$ cat src/rtl/demux1x8_rr_sched.sv
// Round-robin / fixed-priority scheduler feeding a 1x8 demux.
// One-entry output register; destination frozen once chosen.
module demux1x8_rr_sched #(
  parameter int WIDTH = 8,
  parameter int CNT_W = 16
) (
  input  logic             clk,
  input  logic             rst_n,
  input  logic             mode,
  input  logic             in_valid,
  input  logic [WIDTH-1:0] in_data,
  output logic             in_ready,
  input  logic [7:0]       out_ready,
  output logic [7:0]       out_valid,
  output logic [WIDTH-1:0] out_data,
  output logic [2:0]       sel,
  output logic [CNT_W-1:0] xfer_cnt
);

  typedef enum logic {
    S_EMPTY = 1'b0,
    S_FULL  = 1'b1
  } state_t;

  state_t           r_state;
  state_t           w_state_nxt;
  logic [2:0]       r_ptr;
  logic [2:0]       r_sel;
  logic [WIDTH-1:0] r_data;
  logic [CNT_W-1:0] r_cnt;
  logic [2:0]       w_cand;
  logic             w_found;
  logic             w_any_rdy;
  logic             w_xfer;
  logic             w_acc;

  assign w_any_rdy = |out_ready;
  assign w_xfer    = (r_state == S_FULL) && out_ready[r_sel];
  assign in_ready  = rst_n && w_any_rdy &&
                     ((r_state == S_EMPTY) || w_xfer);
  assign w_acc     = in_valid && in_ready;

  // Round-robin scans ptr+1 .. ptr+8; offset 8 wraps to ptr itself.
  always_comb begin
    logic [2:0] v_idx;
    v_idx   = 3'd0;
    w_cand  = 3'd0;
    w_found = 1'b0;
    if (mode) begin
      for (int i = 7; i >= 0; i--) begin
        if (out_ready[i]) w_cand = 3'(i);
      end
    end else begin
      for (int k = 1; k <= 8; k++) begin
        v_idx = r_ptr + 3'(k);
        if (!w_found && out_ready[v_idx]) begin
          w_cand  = v_idx;
          w_found = 1'b1;
        end
      end
    end
  end

  always_ff @(posedge clk) begin
    if (!rst_n) r_state <= S_EMPTY;
    else        r_state <= w_state_nxt;
  end

  always_comb begin
    w_state_nxt = r_state;
    if (w_acc)       w_state_nxt = S_FULL;
    else if (w_xfer) w_state_nxt = S_EMPTY;
  end

  always_comb begin
    out_valid = 8'h00;
    if (r_state == S_FULL) out_valid = 8'b1 << r_sel;
  end

  always_ff @(posedge clk) begin
    if (!rst_n) begin
      r_data <= '0;
      r_sel  <= 3'd0;
      r_ptr  <= 3'd7;
    end else if (w_acc) begin
      r_data <= in_data;
      r_sel  <= w_cand;
      r_ptr  <= w_cand;
    end
  end

  always_ff @(posedge clk) begin
    if (!rst_n)      r_cnt <= '0;
    else if (w_xfer) r_cnt <= r_cnt + 1'b1;
  end

  assign out_data = r_data;
  assign sel      = r_sel;
  assign xfer_cnt = r_cnt;

endmodule

$ cat config.mk
export PLATFORM = asap7
export DESIGN_NAME = demux1x8_rr_sched
export DESIGN_NICKNAME = d
export VERILOG_FILES = /design/src/rtl/demux1x8_rr_sched.sv
export SDC_FILE = /design/constraint.sdc
export NUM_CORES = 1
export LEC_CHECK = 0
export BUFFER_PORTS_ARGS = -buffer_cell BUFx2_ASAP7_75t_R
export CAP_MARGIN = 20
export CORE_ASPECT_RATIO = 1.5
export CORE_UTILIZATION = 60
export CORNER = BC
export CTS_CLUSTER_DIAMETER = 30
export DETAILED_ROUTE_END_ITERATION = 16
export PLACE_DENSITY = 0.87
export SYNTH_ARGS = -nofsm -noshare
export SYNTH_HDL_FRONTEND = slang
export SYNTH_SLANG_ARGS = --single-unit
$ cat constraint.sdc
# times in ps, capacitances in fF
create_clock -name clk -period 530 [get_ports clk]
set_input_delay 159 -clock clk [delete_from_list [all_inputs] [get_ports clk]]
set_output_delay 159 -clock clk [all_outputs]
set_load 2 [all_outputs]
==> results.py, run 1 <==
metrics = {
    "status": {
        "status": "complete, no violations",
    },
    "cells_and_area": {
        "multi_input_area_um2": 21.2,
        "regArea_um2": 9.04,
        "num-fill-cells": 315,
        "fin_nets": 359,
        "drive_gt1_share_pct": 43.2,
        "design_area_um2": 39.0,
        "n_antenna_cell": 0,
        "final_util_pct": 72.4,
        "syn_to_final_growth_pct": 16.0,
    },
    "global_route": {
        "grt_overflow_total": 0,
        "grt_max_degree": 31,
        "grt_pass1_wl_mm": 1.07,
        "grt_pass1_vias": 2510,
        "grtUsageTotal_pct": 8.95,
    },
    "detailed_routing": {
        "wl_um": 651,
        "dr_total_vias": 2664,
        "wl_per_cell_um": 1.60,
        "ant_nets": 0,
        "viasPerCell": 6.56,
        "drtIter0Drc": 75,
        "drcViolationCount": 0,
        "firstDrtPassIters": 4,
    },
    "cts": {
        "clk_pin_slew_worst_paths_ps": 20,
        "cts.sinks": 31,
        "cts_tree": "built",
        "htreeDepth": 2,
        "clk_latency_ps": 37,
        "post_cts_resized": 0,
        "cts_buffers": 5,
        "ctsRootBufferMaster": "BUFx2",
        "cts_setup_buffers": 0,
        "cts.path.max_buffers": 2,
        "postCtsHoldBufs": 0,
    },
    "yosys": {
        "synth.most_common_cell": "INVx1",
        "synth_seq_cells": 31,
        "netlist_instances": 291,
        "synth_top_cell_by_area": "DFFHQNx1",
        "synth_flop_cell": "DFFHQNx1",
        "synth_top_area_share_pct": 26.9,
        "syn-cell-area_um2": 33.6,
        "synth_cell_types": 30,
        "postSynthAreaPerCell_um2": 0.116,
        "ys_seq_area_share_pct": 26.9,
        "ys_top_cells_by_area": "DFFHQNx1 27%, OA211x2 11%, NAND2x1 7.3%",
        "yosys_warnings": 1,
        "syn-num-nets": 311,
        "synthArstFlopShare_pct": 0,
        "synth_top_cells_by_count": "45 x INVx1, 31 x DFFHQNx1, 31 x OA211x2",
    },
    "sta": {
        "drv_slew": 0,
        "finalSetupViolCount": 0,
        "fin_crit_sh_pct": 82.1,
        "fin_skew_ps": 3.34,
        "max_slew.worst_pin.slew_ps": 172,
        "fmax_mhz": 2300,
        "rsz0062_at_grt": "no",
        "max_slew_margin_pct": 46.4,
        "hold_viol": 0,
        "period_needed_ps": 435,
        "finalSetupTns_ps": 0,
        "worst_slack_ps": 95.0,
    },
    "setup_path": {
        "crit_fanout": 5,
        "crit-reg2reg-launch": "r_ptr[1]$_SDFFE_PN1P_",
        "start_kind": "primary input",
        "endpoint_kind": "primary output",
        "arrival_ps": 276,
        "cp.required_ps": 371,
        "crit_type": "primary input to primary output",
        "crit_start": "out_ready[6]",
    },
    "job": {
        "maxCapViolCount": 0,
    },
    "pwr": {
        "p_leak_nw": 25.0,
        "irDropWorstVdd_mv": 1.62,
        "power_density_nw_per_um2": 6360,
    },
    "hold_path": {
        "hold_class": "register to register",
        "hp-start": "xfer_cnt[6]$_SDFFE_PN0P_",
    },
    "placed_design": {
        "place.gp.congestion": 0.567,
        "dp_hpwl_um": 532,
        "io_buffers": 55,
        "dpl-instance-area_um2": 38.3,
        "dpl_worst_slack_ps": 96.0,
    },
    "floorplan": {
        "start_util_pct": 62.4,
        "rows": 33,
        "dieArea_um2": 90.6,
        "top_level_ports": 56,
        "die_y_um": 11.2,
        "fp.dieW_um": 8.11,
        "core_area_um2": 53.9,
    },
}
[layout make-up]
type | instances | area share, %
inverters | 46 | 5.27
well taps | 66 | 4.93
clock buffers | 8 | 1.72
multi-input cells | 199 | 54.4
flip-flops and latches | 31 | 23.2
repair buffers | 56 | 10.5
[metal layers]
metal / wire length [um] / GRT usage [%] / up-vias
M4: 43 / 1.67 / 40
M3: 354 / 20.8 / 146
M5: 38 / 4.52 / 0
M6: 0 / 0 / 0
M2: 214 / 16.3 / 1381
M1: - / - / 1097
M7: 0 / 0 / -
[logic make-up (layout without fill, tap and decap cells)]
| logic type | after synthesis | in the layout | synth area share (%) |
|---|---|---|---|
| compound gates | 71 | 71 | 26.1 |
| flops | 31 | 31 | 26.9 |
| xor+xnor | 12 | 12 | 5.81 |
| simple gates | 116 | 116 | 31.2 |
| buf+inv | 61 | 110 | 10.1 |
[per-stage QoR]
step | cells | power, mW | hold slack (ps)
finish | 406 | 0.248 | 39.0
global route | 406 | 0.255 | 40.8
CTS | 406 | 0.248 | 39.4
detailed placement | 398 | 0.197 | 39.3
global placement | 398 | 0.196 | 38.9
floorplan | 291 | 0.184 | 37.5
[flip-flops by register name, indices dropped and copies added (netlist names)]
signal    count
out_data      8
xfer_cnt     16
r_state       1
sel           3
r_ptr         3
[placed cells by master, fill, tap and decap left out, types with 3 or more instances in the layout]
master and instances:
INVx1 45, OR4x1 5, AO31x2 5, OA211x2 31, AND2x2 13, OR2x2 16, AO221x1 5, AND4x1 3
AO21x1 12, OR5x1 4, BUFx2 61, OAI21x1 10, AND3x1 18, NAND2x1 28, OA21x2 4, XNOR2x2 9
OR3x1 24, DFFHQNx1 31
[report_power, final]
part	switching (mW)	total (mW)	internal (mW)	leakage (nW)
logic	0.0465	0.0944	0.0479	19.6
registers	0.00712	0.0996	0.0925	4.99
clock network	0.0298	0.0539	0.0241	0.435
[worst max-delay path, stage by stage]
cell and delay (ps):
BUFx2 13, INVx1 13, OA211x2 25, OA21x2 20
OA21x2 20, NOR2x1 8, BUFx2 16
[path summary, 6_finish.rpt]
kind	to	slack, ps	depth (start not counted)
worst max-delay path	in_ready	95	7
worst min register to register	xfer_cnt[6]$_SDFFE_PN0P_	39	1
worst min-delay path	xfer_cnt[6]$_SDFFE_PN0P_	39	1
worst max register to register	sel[0]$_SDFFE_PN0P_	209	8
Note: power is estimated with default switching activity, not from simulation.
==> run 2: changes to the inputs <==
Settings changed: CORE_UTILIZATION 60 to 56, PLACE_DENSITY 0.87 to 0.82.
Clock period 530 ps to 440 ps, I/O delays scaled along.
==> run 2 against run 1 <==
Global-route usage down 0.44 points. Wire length up 2.0%. Clock skew down 1.3 ps. Count of clock-buffer cells in the layout down 2. First-iteration DRC count down 28%. Flip-flop and latch count unchanged. Via count down 0.19%. Clock power down 5.2%. Largest cell class unchanged.
==> results.py, run 2 (synthesis gave the netlist of run 1 again) <==
metrics = {
    "status": {
        "status": "complete, no violations",
    },
    "cts": {
        "cts.sinks": 31,
        "postCtsHoldBufs": 0,
        "post_cts_resized": 0,
        "htreeDepth": 2,
        "clk_pin_slew_worst_paths_ps": 19,
        "cts.path.max_buffers": 2,
        "cts_setup_buffers": 0,
        "cts_buffers": 5,
        "cts_tree": "built",
        "ctsRootBufferMaster": "BUFx2",
        "clk_latency_ps": 35,
    },
    "sta": {
        "max_slew_margin_pct": 55.4,
        "rsz0062_at_grt": "no",
        "hold_viol": 0,
        "finalSetupViolCount": 0,
        "fin_skew_ps": 2.07,
        "finalSetupTns_ps": 0,
        "drv_slew": 0,
        "worst_slack_ps": 59.1,
        "fmax_mhz": 2630,
        "fin_crit_sh_pct": 86.6,
        "period_needed_ps": 381,
        "max_slew.worst_pin.slew_ps": 143,
    },
    "placed_design": {
        "io_buffers": 55,
        "dpl_worst_slack_ps": 49.8,
        "place.gp.congestion": 0.565,
        "dpl-instance-area_um2": 38.6,
        "dp_hpwl_um": 540,
    },
    "pwr": {
        "power_density_nw_per_um2": 7320,
        "irDropWorstVdd_mv": 1.59,
        "p_leak_nw": 25.0,
    },
    "floorplan": {
        "start_util_pct": 58.5,
        "rows": 34,
        "fp.dieW_um": 8.33,
        "top_level_ports": 56,
        "dieArea_um2": 95.7,
        "core_area_um2": 57.5,
        "die_y_um": 11.5,
    },
    "global_route": {
        "grt_pass1_wl_mm": 1.06,
        "grt_pass1_vias": 2487,
        "grt_overflow_total": 0,
        "grt_max_degree": 30,
        "grtUsageTotal_pct": 8.51,
    },
    "detailed_routing": {
        "drcViolationCount": 0,
        "drtIter0Drc": 54,
        "wl_per_cell_um": 1.63,
        "wl_um": 664,
        "viasPerCell": 6.52,
        "ant_nets": 0,
        "dr_total_vias": 2659,
        "firstDrtPassIters": 3,
    },
    "cells_and_area": {
        "largest_register_ffs": 16,
        "drive_gt1_share_pct": 43.2,
        "num-fill-cells": 356,
        "syn_to_final_growth_pct": 16.0,
        "n_antenna_cell": 0,
        "multi_input_area_um2": 21.2,
        "design_area_um2": 39.0,
        "regArea_um2": 9.04,
        "final_cell_mix": "61 x BUFx2, 45 x INVx1, 31 x OA211x2, 31 x DFFHQNx1, 28 x NAND2x1",
        "final_common_cell": "BUFx2",
        "fin_nets": 361,
    },
    "setup_path": {
        "reg2reg_depth": 8,
        "start_kind": "primary input",
        "crit_fanout": 5,
        "cp.required_ps": 308,
        "crit_type": "primary input to primary output",
        "r2r_setup_slack_ps": 128,
        "endpoint_kind": "primary output",
        "arrival_ps": 249,
    },
    "hold_path": {
        "hold_class": "register to register",
        "min_path_cells": 1,
    },
    "job": {
        "maxCapViolCount": 0,
    },
}
-- run 2: layer usage --
metal	global-route usage, %	up-vias	routed length [um]	part of all wire, %
M7	0	-	0	0
M3	20.0	116	370	56
M4	1.55	37	41	6.2
M5	4.03	0	35	5.3
M1	-	1098	-	-
M6	0	0	0	0
M2	15.3	1408	216	33
-- run 2: layout make-up --
| cell class | instances | area share, % |
|---|---|---|
| Multi-Input combinational cell | 199 | 54.4 |
| Sequential cell | 31 | 23.2 |
| Timing Repair Buffer | 58 | 11.0 |
| Inverter | 46 | 5.27 |
| Tap cell | 68 | 5.08 |
| Clock buffer | 6 | 1.12 |
-- run 2: per-stage QoR --
| step | hold WS (ps) | util, % | total power, mW | instances |
|---|---|---|---|---|
| after global routing | 41.1 | 67.8 | 0.294 | 408 |
| after detailed placement | 40.1 | 67.1 | 0.238 | 402 |
| after floorplan | 37.5 | - | 0.222 | 291 |
| final | 40.5 | 67.8 | 0.285 | 408 |
| after global placement | 38.9 | 67.1 | 0.237 | 402 |
| after CTS | 40.2 | 67.8 | 0.286 | 408 |
-- run 2: worst paths after layout --
check                                 from                   endpoint
setup reg to reg       sel[1]$_SDFFE_PN0P_  xfer_cnt[14]$_SDFFE_PN0P_
setup / recovery              out_ready[6]                   in_ready
hold / removal    xfer_cnt[6]$_SDFFE_PN0P_   xfer_cnt[6]$_SDFFE_PN0P_
hold reg to reg   xfer_cnt[6]$_SDFFE_PN0P_   xfer_cnt[6]$_SDFFE_PN0P_
-- run 2: where the power goes --
part	switching [mW]	leakage, nW	internal (mW)	total (mW)
sequential	0.00816	4.99	0.112	0.120
clock	0.0329	0.261	0.0183	0.0511
combinational	0.0565	19.7	0.0581	0.115
-- run 2: critical path, cell delays in order --
cell     delay, ps
BUFx2           13
INVx1           13
OA211x2         25
OA21x2          20
OA21x2          21
NOR2x1           9
BUFx2           16
